### src/rtl/bids22_result_log.sv
// bids22_result_log: classifies auction round results, queues one record per round
// in a first-word-fall-through FIFO and keeps saturating win/revenue statistics.
module bids22_result_log #(
   parameter int DEPTH = 8,
   parameter int AMT_W = 32,
   parameter int CNT_W = 16
) (
   input  logic                     clk,
   input  logic                     reset_n,
   input  logic                     roundOver,
   input  logic                     X_win,
   input  logic                     Y_win,
   input  logic                     Z_win,
   input  logic [1:0]               err,
   input  logic [AMT_W-1:0]         maxBid,
   input  logic                     clear,
   output logic                     out_valid,
   input  logic                     out_ready,
   output logic [1:0]               out_winner,
   output logic [AMT_W-1:0]         out_amount,
   output logic [CNT_W-1:0]         out_seq,
   output logic [CNT_W-1:0]         X_wins,
   output logic [CNT_W-1:0]         Y_wins,
   output logic [CNT_W-1:0]         Z_wins,
   output logic [AMT_W-1:0]         total_revenue,
   output logic [$clog2(DEPTH):0]   fill,
   output logic                     overflow
);
   localparam int AW = $clog2(DEPTH);
   localparam int RW = 2 + AMT_W + CNT_W;

   logic [RW-1:0]    mem [DEPTH];
   logic [AW-1:0]    wr_ptr, rd_ptr;
   logic [CNT_W-1:0] seq;
   logic             ro_q, event_s, one_hot, valid_ev, full, pop, push;
   logic [1:0]       winner;
   logic [AMT_W-1:0] amount;
   logic [AMT_W:0]   rev_sum;

   // x^y^z is true for one or three bits set; exclude the all-set case
   assign one_hot  = (X_win ^ Y_win ^ Z_win) & ~(X_win & Y_win & Z_win);
   assign event_s  = roundOver & ~ro_q;
   assign valid_ev = event_s & (err == 2'b00) & one_hot;
   assign winner   = !valid_ev ? 2'd0 : X_win ? 2'd1 : Y_win ? 2'd2 : 2'd3;
   assign amount   = valid_ev ? maxBid : '0;
   assign rev_sum  = {1'b0, total_revenue} + {1'b0, maxBid};
   assign full     = fill == (AW+1)'(DEPTH);
   assign out_valid = fill != '0;
   assign pop      = out_valid & out_ready;
   assign push     = event_s & (~full | pop);
   assign {out_winner, out_amount, out_seq} = out_valid ? mem[rd_ptr] : '0;

   always_ff @(posedge clk)
      if (push && !clear) mem[wr_ptr] <= {winner, amount, seq};

   always_ff @(posedge clk or negedge reset_n)
      if (!reset_n) begin
         ro_q          <= 1'b0;
         wr_ptr        <= '0;
         rd_ptr        <= '0;
         fill          <= '0;
         seq           <= '0;
         X_wins        <= '0;
         Y_wins        <= '0;
         Z_wins        <= '0;
         total_revenue <= '0;
         overflow      <= 1'b0;
      end else begin
         ro_q <= roundOver;
         if (clear) begin
            wr_ptr        <= '0;
            rd_ptr        <= '0;
            fill          <= '0;
            seq           <= '0;
            X_wins        <= '0;
            Y_wins        <= '0;
            Z_wins        <= '0;
            total_revenue <= '0;
            overflow      <= 1'b0;
         end else begin
            if (push) wr_ptr <= wr_ptr + AW'(1);
            if (pop) rd_ptr <= rd_ptr + AW'(1);
            fill <= fill + (AW+1)'(push) - (AW+1)'(pop);
            if (event_s) seq <= seq + CNT_W'(1);
            if (event_s && full && !pop) overflow <= 1'b1;
            if (winner == 2'd1 && !(&X_wins)) X_wins <= X_wins + CNT_W'(1);
            if (winner == 2'd2 && !(&Y_wins)) Y_wins <= Y_wins + CNT_W'(1);
            if (winner == 2'd3 && !(&Z_wins)) Z_wins <= Z_wins + CNT_W'(1);
            if (valid_ev) total_revenue <= rev_sum[AMT_W] ? '1 : rev_sum[AMT_W-1:0];
         end
      end
endmodule

### config.mk
export PLATFORM = asap7
export DESIGN_NAME = bids22_result_log
export DESIGN_NICKNAME = d
export VERILOG_FILES = /design/src/rtl/bids22_result_log.sv
export SDC_FILE = /design/constraint.sdc
export NUM_CORES = 1
export LEC_CHECK = 0
export ABC_AREA = 1
export BUFFER_PORTS_ARGS = -buffer_cell BUFx2_ASAP7_75t_R
export CORE_MARGIN = 2.5
export CORE_UTILIZATION = 60
export CORNER = TC
export CTS_CLUSTER_SIZE = 10
export DETAILED_ROUTE_END_ITERATION = 7
export MAX_ROUTING_LAYER = M5
export PLACE_DENSITY = 0.9
export SYNTH_ARGS = -nofsm -noshare
export SYNTH_HDL_FRONTEND = slang
export SYNTH_SLANG_ARGS = --single-unit
### constraint.sdc
# times in ps, capacitances in fF
create_clock -name clk -period 635 [get_ports clk]
set_clock_uncertainty 5 [all_clocks]
set_input_delay 31.75 -clock clk [delete_from_list [all_inputs] [get_ports clk]]
set_output_delay 31.75 -clock clk [all_outputs]
set_load 3 [all_outputs]
After elaboration in Yosys (flattened, before gate mapping)
Memory sizes are Yosys's and may differ from the RTL's.
Cells that the tools add are included.
{ "classes": {"div": 0, "bitwise": 14, "n_reduce_logical": 24, "n_eq_ne": 4, "mux": 25, "mul": 0, "order_cmp": 0, "shift": 0, "addsub": 9} }
{ "op_table": {"columns": ["op", "n"], "rows": [
  ["$mux 16", 8],
  ["$mux 32", 4],
  ["$add 16x1->16 const B", 4],
  ["$mux 50", 1],
  ["$reduce_and 16->1", 3],
  ["$add 32x32->33", 1],
  ["$reduce_bool 2->1", 8],
  ["$mux 3", 4],
  ["$and 1x1->1", 8],
  ["$add 3x1->3 const B", 2],
  ["$logic_and 1x1->1", 6],
  ["$logic_not 1->1", 5],
  ["$mux 1", 5],
  ["$add 4x1->4", 1],
  ["$eq 2x2->1 const B", 2],
  ["$eq 4x4->1 const B", 1],
  ["$mux 2", 2],
  ["$mux 4", 1],
  ["$reduce_bool 4->1", 1],
  ["$sub 4x1->4", 1],
  ["$not 1->1", 3],
  ["$eq 2x1->1 const B", 1],
  ["$logic_not 2->1", 1],
  ["$xor 1x1->1", 2],
  ["$or 1x1->1", 1]
]} }
{ "word_totals": {"rom_bits": 0, "ram_bits": 400, "inputBits": 42, "out_inout_bits": 136, "reg_bits": 108, "wordCells": 87, "latchBits": 0, "memories": 1} }
{ "mem_list": {"columns": ["name", "words", "word_bits", "read_ports", "rd_clocked_by_memory_dff", "wr", "line_no", "rtl"], "rows": [
  ["mem", 8, 50, 1, 0, 1, "32", "logic [RW-1:0] mem [DEPTH];"]
]} }

Logic depth before layout (Yosys ltp)
Gate-level depths: netlist (run 1).
{ "depth": {"word_depth": 10, "ltp_mapped": 14, "ltp_nobuf": 14} }

Least setup slack after synthesis (run 1)
No wires, ideal clock.
{ "synth_timing": {"kind": "register to register", "from": "register total_revenue[0]", "to": "register total_revenue[14]", "t_required_ps": 603.1, "arrival_ps": 334.2, "stages_incl_launch_ff": 13, "synth_period_minus_slack_ps": 366.1, "path_slack_ps": 268.9, "n_path_buf": 1, "setup_time_ps": 26.9, "path_cell_list": "DFFASRHQNx1 > INVx1 > NAND2x1 > FAx1 > INVx1 > NOR2x1 > AOI21x1 > OAI21x1 > AOI21x1 > OAI21x1 > BUFx3 > NOR2x1 > OAI22x1"} }
{ "synth_via": {"elab_chain_len": 4} }
{ "synth_lines": {"columns": ["item", "line_no", "rtl"], "rows": [
  ["start, declared", "25", "output logic [AMT_W-1:0] total_revenue,"],
  ["start signal, assigned", "89", "if (valid_ev) total_revenue <= rev_sum[AMT_W] ? '1 : rev_sum[AMT_W-1:0];"],
  ["$add 32x32->33", "46", "assign rev_sum = {1'b0, total_revenue} + {1'b0, maxBid};"],
  ["$mux 32 (2 in a row)", "89", null],
  ["$mux 32", "70", "if (clear) begin"]
]} }
Every way passes these cells. The select of a mux whose other input is x is not followed.
A chain may end at the register's enable or synchronous reset.

Worst setup path in the final report (run 1)
{ "layout_timing": {"from": "register rd_ptr[0]", "to": "output port out_amount[10]"} }
{ "layout_via": {"elab_chain_len": 2} }
{ "layout_lines": {"columns": ["item", "line_no", "rtl"], "rows": [
  ["start, declared", "33", "logic [AW-1:0] wr_ptr, rd_ptr;"],
  ["start signal, assigned", "82", "if (pop) rd_ptr <= rd_ptr + AW'(1);"],
  ["$mem_v2 8x50", null, null],
  ["$mux 50", "51", "assign {out_winner, out_amount, out_seq} = out_valid ? mem[rd_ptr] : '0;"],
  ["end, declared", "20", "output logic [AMT_W-1:0] out_amount,"]
]} }
Every way passes these cells.

==> results of run 1 <==
power by group through the flow:
stage,registers [mW],clock network [mW],logic (mW)
floorplan,1.12,0,0.639
global route,1.11,1.04,0.863
detailed placement,1.13,0,0.818
CTS,1.11,1.00,0.828
global placement,1.13,0,0.814
finish,1.11,1.00,0.820
routing by layer:
layer / vias up / part of all wire / GRT usage
M7: - / 0 / -
M6: 0 / 0 / -
M5: 0 / 0.031 / 0.0230
M4: 253 / 0.12 / 0.0270
M3: 1863 / 0.50 / 0.226
M2: 15200 / 0.35 / 0.242
M1: 10600 / - / -
layout by cell type (no fill, tap or decap), types with 3 or more instances in the layout:
cell,n
AND2x2,42
AND3x1,96
AND4x1,3
AO21x1,331
AO221x1,42
AOI211x1,3
AOI21x1,200
BUFx16f,51
BUFx2,251
BUFx3,20
BUFx6f,8
BUFx8,5
DFFASRHQNx1,108
DFFHQNx1,400
INVx1,315
INVx2,18
INVx4,3
NAND2x1,388
NAND2x2,10
NAND3x1,31
NAND3x2,7
NOR2x1,396
NOR2x2,8
NOR3x1,7
OA211x2,3
OA21x2,212
OAI21x1,168
OAI22x1,16
OR3x1,67
TIEHIx1,108
XNOR2x2,12
XOR2x2,64
worst max-delay path by stage:
stage	startpoint	end	slack, ps	depth (start not counted)
4_1_cts	rd_ptr[0]	out_amount[8]	63	7
3_3_place_gp	ro_q	Y_wins[1]	171	10
5_1_grt	rd_ptr[0]	out_seq[15]	45	7
3_5_place_dp	ro_q	Y_wins[3]	161	10
6_report	rd_ptr[0]	out_amount[10]	60	7
2_1_floorplan	total_revenue[0]	total_revenue[14]	269	12
registers in the layout, summed over array words and instances (netlist names):
register / flops
ro_q: 1
X_wins: 16
wr_ptr: 3
total_revenue: 32
fill: 4
Z_wins: 16
overflow: 1
rd_ptr: 3
seq: 16
Y_wins: 16
mem: 400
area by class of cell:
type	count	area, sq um
well taps	238	6.94
flip-flops and latches	508	158
repair buffers	262	20.2
inverters	338	15.2
tie cells	108	4.72
clock inverters	3	0.846
clock buffers	76	18.7
multi-input cells	2120	215
fillers	3236	224
kinds of logic (layout without fill, tap and decap cells):
kind of cell / count (synthesis) / in the layout / share of synthesized area
flip-flops: 508 / 508 / 0.391
other: 1 / 108 / 0.000109
XOR/XNOR: 76 / 76 / 0.0302
AND/OR/NAND/NOR: 1064 / 1064 / 0.246
buffers and inverters: 522 / 679 / 0.0757
adder cells (fa/ha/maj): 3 / 3 / 0.00134
AO/OA/AOI/OAI: 977 / 977 / 0.256
tightest hold or removal path, stage by stage:
cell	delay [ps]
BUFx2	20
INVx1	18
NOR2x1	28
AO21x1	29
stage by stage:
stage	util	instance area [sq um]
4_1_cts	0.662	439
2_1_floorplan	-	408
3_3_place_gp	0.626	416
3_5_place_dp	0.626	416
6_report	0.662	439
5_1_grt	0.662	439
==> results.toml, run 1 <==
[status]
status = "finished, final reports clean"

[die]
die_h_microns = 30.9
row_count = 95
die_area_sq_um = 956
io_pins = 178
design.core.area_sq_um = 663
start_util = 0.607
die_w_microns = 30.9

[cts]
cts_buffer_depth = 3
cts_tree = "done"
root_buffer = "BUFx8"
cts.sinks = 508
clkLatencyLatePin_ps = 106
ctsResizeCount = 0
cts_inserted_buffers = 56
post-cts-setup-buffer-count = 0
cts_hold_buffers = 56
clk_pin_slew_ps = 12
htree_levels = 2

[power]
p_leak_nw = 393
power.switching_uw = 915
clkPwrFrac = 0.342
pwr-share-seq = 0.378
irDropWorstVdd_v = 0.00374
sw_frac_of_total = 0.312
power.internal_mw = 2.02
power_mw = 2.93
power_frac_comb = 0.280
p_per_area_nw_per_um2 = 6670

[synth]
ys_seq_elements = 508
synth.distinct_cells = 41
synthTopCellsByCount = "400 x DFFHQNx1, 396 x NOR2x1, 388 x NAND2x1"
syn_inst = 3151
yosys_warnings = 1
async_reset_ff_frac = 0.213
synthFlopType = "DFFHQNx1"
yosysSeqAreaShare = 0.391
synth_top_cell_area_share = 0.289
postSynthAreaPerCell_sq_um = 0.128
yosysMostFrequentCell = "DFFHQNx1"
synth_area_leaders = "DFFHQNx1 29%, DFFASRHQNx1 10%, NOR2x1 8.6%"
synth_top_cell_by_area = "DFFHQNx1"
synth_area_sq_um = 403

[route]
wl_m3_microns = 4380
drc_errors = 0
wl_per_cell_microns = 2.40
viasPerCell = 7.65
vias = 27900
drtAntennaViolNets = 0
drt-m2-wl_microns = 3050
drtIter0Drc = 584
wirelength_microns = 8770
wl_m4_microns = 1060
first_pass_iters = 4

[worst_setup_path]
cpLargestDelayFamily = "buffers and inverters"
path_cells = "BUFx6f > NOR2x1 > BUFx3 > AO21x1 > OR3x1 > AND3x1 > BUFx2"
critPathMaxStageDelay_ps = 84
critical_path_required_ps = 598
setup.worst_path.start_class = "register"
critPathKind = "reg2out"
end_kind = "output port"
cp_max_fo = 103
path_buf_inv = 3
rrSetupSlack_ps = 147
worst_ep_arrival_time_ps = 538
reg2reg_to = "total_revenue[10]"
slowest_stage = "BUFx6f"
r2r_cells = 8
r2r-start = "ro_q"

[timing]
timing.setup.tns_ps = 0
rsz0062_at_grt = "false"
hold_viol = 0
slew_headroom = 0.226
worst_slew_pin_slew_ps = 248
post-route-period-util = 0.906
fmax_ghz = 1.74
layout_setup_ws_ps = 60.0
setup_viol = 0
drv_slew = 0
fin_hold_ws_ps = 4.91
fin_crit_ps = 575

[global_routing]
grt_pass1_wl_microns = 13600
globalRouteOverflowTotal = 0
grt_util_all_layers = 0.139
grt_pass1_vias = 25600
grt_max_degree = 104

[final_layout]
layout.nets = 3438
final_cells = 3653
drive_gt1_frac = 0.214
areaGrowthSynthToFinish_pct = 8.98
n_antenna_cell = 0

[placement]
port_buffers = 177
gp_congestion = 0.649
place_inst = 3518
place_ws_ps = 161
dpl.hpwl_microns = 5580

[worst_hold_path]
min-delay-start = "maxBid[3]"
whs_endpoint = "mem[5][19]"
min_path_type = "in2reg"
min_path_cells = 4

[flow_run]
max-cap-violations = 0
Note: power is estimated with default switching activity, not from simulation.
==> run 2, diff against run 1 <==
CORE_MARGIN = 1   (was 2.5)
==> run 2 against run 1 <==
- non-clock buffer count increased by 5
- register-to-register slack got worse by 4 ps
- die area decreased by 18%
- maximum frequency increased by 1.8%
- via count decreased by 0.21%
- critical path depth decreased by 1
- sequential share of layout area decreased by 0.064 points
- combinational power decreased by 0.9%
- worst hold slack got worse by 0.24 ps
- sequential power about the same
==> results.toml, run 2 (synthesis results as in run 1) <==
[status]
status = "finished, final reports clean"

[power]
power_mw = 2.93
pwr-share-seq = 0.380
p_per_area_nw_per_um2 = 6660
clkPwrFrac = 0.343
irDropWorstVdd_v = 0.00485
power.internal_mw = 2.02
sw_frac_of_total = 0.312
power_frac_comb = 0.277
p_leak_nw = 394
power.switching_uw = 914

[placement]
dpl_cell_area_sq_um = 416
port_buffers = 177
place_inst = 3520
place_ws_ps = 164
dpl.hpwl_microns = 5360
gp_congestion = 0.662

[timing]
fin_hold_ws_ps = 4.68
hold_viol = 0
worst_slew_pin_slew_ps = 249
rsz0062_at_grt = "false"
setup_viol = 0
drv_slew = 0
fin_crit_ps = 565
fmax_ghz = 1.77
timing.setup.tns_ps = 0
post-route-period-util = 0.890
layout_setup_ws_ps = 70.0
slew_headroom = 0.222

[cts]
post-cts-setup-buffer-count = 0
cts.sinks = 508
clkLatencyLatePin_ps = 106
root_buffer = "BUFx8"
htree_levels = 2
cts_inserted_buffers = 56
cts_tree = "done"
cts_buffer_depth = 3
clk_pin_slew_ps = 14

[worst_setup_path]
critical_path_required_ps = 598
r2r_cells = 8
cp_num_cells = 6
r2r-start = "ro_q"
critPathMaxStageDelay_ps = 133
worst_ep_arrival_time_ps = 528
path_buf_inv = 3
path_cells = "INVx4 > BUFx6f > NAND2x1 > AO221x1 > AND3x1 > BUFx2"
cpLargestDelayFamily = "buffers and inverters"
rrSetupSlack_ps = 143
cp-endpoint = "out_seq[3]"
slowest_stage = "DFFASRHQNx1"
critPathKind = "reg2out"
reg2reg_to = "total_revenue[4]"
setup.worst_path.start_class = "register"
crit_start = "rd_ptr[0]"
end_kind = "output port"
cp_max_fo = 33

[die]
design.core.area_sq_um = 663
start_util = 0.607
row_count = 95
die_area_sq_um = 779
die_h_microns = 27.9
die_w_microns = 27.9
io_pins = 178

[final_layout]
areaGrowthSynthToFinish_pct = 9.17
drive_gt1_frac = 0.215
stdcell_area_sq_um = 440
layout.nets = 3443
reg_top3 = "mem (400), total_revenue (32)"
largest_reg_flops = 400
final_cell_mix = "400 x DFFHQNx1, 396 x NOR2x1, 388 x NAND2x1"
n_antenna_cell = 0
final_cells = 3658
regMostFlops = "mem"
layout_commonest_cell = "DFFHQNx1"
utilization = 0.663

[route]
drtIter0Drc = 515
drtAntennaViolNets = 0
wirelength_microns = 8520
wl_m3_microns = 4180
wl_m4_microns = 1020
viasPerCell = 7.62
drt-m2-wl_microns = 3040
first_pass_iters = 4
drc_errors = 0
wl_per_cell_microns = 2.33
vias = 27900

[global_routing]
grt_pass1_vias = 25700
grt_max_degree = 101
use_m2 = 0.315
grt_util_all_layers = 0.170
grt_pass1_wl_microns = 13300
m4_usage = 0.0249
busiest_layer = "M2"
m3_usage = 0.272
globalRouteOverflowTotal = 0

[worst_hold_path]
min_path_type = "in2reg"

[flow_run]
max-cap-violations = 0
run 2: cell types whose count changed in the layout (fill, tap and decap cells not counted), sizes merged:
cell	previous run	this run
INV	340	339
BUF	338	343
CKINVDC	1	2
run 2: worst register-to-register path: stages, from the launching register on:
cell	delay, ps
DFFASRHQNx1	64
NAND2x2	34
INVx2	35
AND3x4	55
NAND2x2	32
BUFx3	49
NOR2x1	51
INVx2	107
OAI22x1	39
run 2: cell type report:
type | count | area (sq um)
fillers | 3252 | 223
multi-input cells | 2120 | 215
flip-flops and latches | 508 | 158
repair buffers | 267 | 20.9
clock buffers | 76 | 18.7
inverters | 338 | 15.2
well taps | 238 | 6.94
tie cells | 108 | 4.72
clock inverters | 3 | 0.962
run 2: worst min path at each step:
| stage | start | end | slack, ps | cells after the start |
|---|---|---|---|---|
| finish | maxBid[25] | mem[1][41] | 5 | 4 |
| global route | maxBid[25] | mem[1][41] | 2 | 4 |
| CTS | maxBid[25] | mem[1][41] | 0.1 | 4 |
| detailed placement | roundOver | ro_q | 37 | 1 |
| global placement | roundOver | ro_q | 37 | 1 |
| floorplan | reset_n | X_wins[0] | 6 | 0 |
run 2: what timing repair did:
action                                 4_1_cts  5_1_grt
setup endpoints to repair                    0        0
hold buffers                                59        0
endpoints found under the hold margin      320        0
run 2: power by group through the flow:
| stage | clock [mW] | combinational, mW | sequential [mW] |
|---|---|---|---|
| 2_1_floorplan | 0 | 0.639 | 1.12 |
| 3_3_place_gp | 0 | 0.801 | 1.13 |
| 3_5_place_dp | 0 | 0.805 | 1.13 |
| 4_1_cts | 1.01 | 0.816 | 1.11 |
| 5_1_grt | 1.04 | 0.849 | 1.12 |
| 6_report | 1.00 | 0.813 | 1.11 |
run 2: layer usage:
layer / vias to the layer above / part of all wire
M1: 10600 / -
M2: 15100 / 0.36
M3: 1847 / 0.49
M4: 254 / 0.12
M5: 0 / 0.032
M6: 0 / 0
M7: - / 0
==> run 3, diff against run 2 <==
CORE_UTILIZATION = 56   (was 60)
MAX_ROUTING_LAYER = unset   (was M5)
PLACE_DENSITY = 0.88   (was 0.9)
clock period = 472 ps   (was 635 ps; I/O delays follow)
==> run 3 against run 2 <==
- critical path depth did not move
- global-route usage decreased by 4.8 points
- critical path type unchanged
- sequential share of layout area is 0.30 points lower
- non-clock buffer count grew 36
- worst setup slack got worse by 47 ps
- first-iteration DRC count increased by 8.5%
- cell count grew 1.3%
==> results.toml, run 3 (synthesis results as in run 1) <==
[status]
status = "finished, final reports clean"

[worst_setup_path]
cp_max_fo = 64
r2r_cells = 7
end_kind = "output port"
r2r-start = "fill[1]"
reg2reg_to = "mem[2][20]"
rrSetupSlack_ps = 60
critPathKind = "reg2out"
path_cells = "BUFx5 > AO21x1 > AOI21x1 > OR3x1 > AND3x1 > BUFx2"
worst_ep_arrival_time_ps = 420
path_buf_inv = 2
slowest_stage = "DFFASRHQNx1"
critPathMaxStageDelay_ps = 84
critical_path_required_ps = 443
cpLargestDelayFamily = "buffers and inverters"
setup.worst_path.start_class = "register"

[cts]
htree_levels = 2
cts_buffer_depth = 3
cts_inserted_buffers = 56
cts.sinks = 508
clkLatencyLatePin_ps = 106
clk_pin_slew_ps = 12
cts_tree = "done"
post-cts-setup-buffer-count = 0
root_buffer = "BUFx8"

[die]
io_pins = 178
die_h_microns = 28.8
design.core.area_sq_um = 716
die_area_sq_um = 831
die_w_microns = 28.8
row_count = 99
start_util = 0.563

[route]
drc_errors = 0
vias = 28300
wirelength_microns = 8620
wl_per_cell_microns = 2.33
drtAntennaViolNets = 0
first_pass_iters = 4
drtIter0Drc = 559
viasPerCell = 7.64

[global_routing]
grt_util_all_layers = 0.123
globalRouteOverflowTotal = 0
grt_max_degree = 101
grt_pass1_wl_microns = 13400
grt_pass1_vias = 26200

[worst_hold_path]
min-delay-start = "maxBid[8]"
min_path_type = "in2reg"
min_path_cells = 5
whs_endpoint = "mem[3][24]"

[final_layout]
layout_commonest_cell = "DFFHQNx1"
n_antenna_cell = 0
regMostFlops = "mem"
fill_cells = 3469
layout.nets = 3479
drive_gt1_frac = 0.223
largest_reg_flops = 400
final_cell_mix = "400 x DFFHQNx1, 396 x NOR2x1, 388 x NAND2x1"
reg_top3 = "mem (400), total_revenue (32)"
areaGrowthSynthToFinish_pct = 10.1

[timing]
worst_slew_pin_slew_ps = 185
setup_viol = 0
hold_viol = 0
slew_headroom = 0.422
drv_slew = 0
fmax_ghz = 2.23
fin_crit_ps = 449
rsz0062_at_grt = "false"
post-route-period-util = 0.951
timing.setup.tns_ps = 0
layout_setup_ws_ps = 23.3

[placement]
place_ws_ps = 76.6
port_buffers = 177
dpl.hpwl_microns = 5450
gp_congestion = 0.582

[power]
p_leak_nw = 399
p_per_area_nw_per_um2 = 8930
irDropWorstVdd_v = 0.00546

[flow_run]
max-cap-violations = 0
run 3: cell type report:
class,count,area [sq um],share of cell area
Clock buffer,77,18.8,0.0424
Multi-Input combinational cell,2120,215,0.484
Sequential cell,508,158,0.355
Tie cell,108,4.72,0.0106
Clock inverter,3,1.25,0.00283
Tap cell,248,7.23,0.0163
Inverter,338,15.2,0.0343
Timing Repair Buffer,303,24.0,0.0540
run 3: worst max path at each step:
stage	cells past startpoint	to	from	slack (ps)
global placement	10	X_wins[0]	X_wins[3]	85
finish	6	out_amount[9]	rd_ptr[0]	23
CTS	6	out_amount[9]	rd_ptr[0]	4
detailed placement	10	X_wins[0]	X_wins[3]	77
floorplan	12	total_revenue[14]	total_revenue[0]	106
global route	6	out_amount[9]	rd_ptr[0]	4
run 3: repair_timing:
action | in CTS | in global routing
hold buffers | 83 | 1
setup endpoints to repair | 16 | 22
endpoints found under the hold margin | 386 | 1
run 3: metal layers:
layer	wire [microns]	share of wire	vias up	track usage
M1	-	-	10700	-
M2	2980	0.35	15400	0.287
M3	4330	0.50	1940	0.260
M4	1070	0.12	251	0.0266
M5	249	0.029	0	0.0228
M6	0	0	0	0
M7	0	0	-	0
run 3: per-stage QoR:
stage               hold WS (ps)  utilization  instance area (sq um)  instances  power (mW)
floorplan                  -2.56            -                    408       3258        2.37
global placement            28.3        0.583                    417       3541        2.61
detailed placement          28.7        0.583                    417       3541        2.61
CTS                       0.0336        0.620                    444       3704        3.97
global route                1.17        0.620                    444       3705        4.07
finish                      5.43        0.620                    444       3705        3.96
run 3: power by group:
part           internal [mW]  switching (mW)  leakage, nW
clock network          0.831           0.533         30.0
registers               1.38           0.108          102
logic                  0.506           0.601          267
total                   2.72            1.24          399
run 3: worst min-delay path, cell delays in order:
cell	delay [ps]
BUFx2	15
BUFx2	19
INVx1	14
NOR2x1	26
AO21x1	28
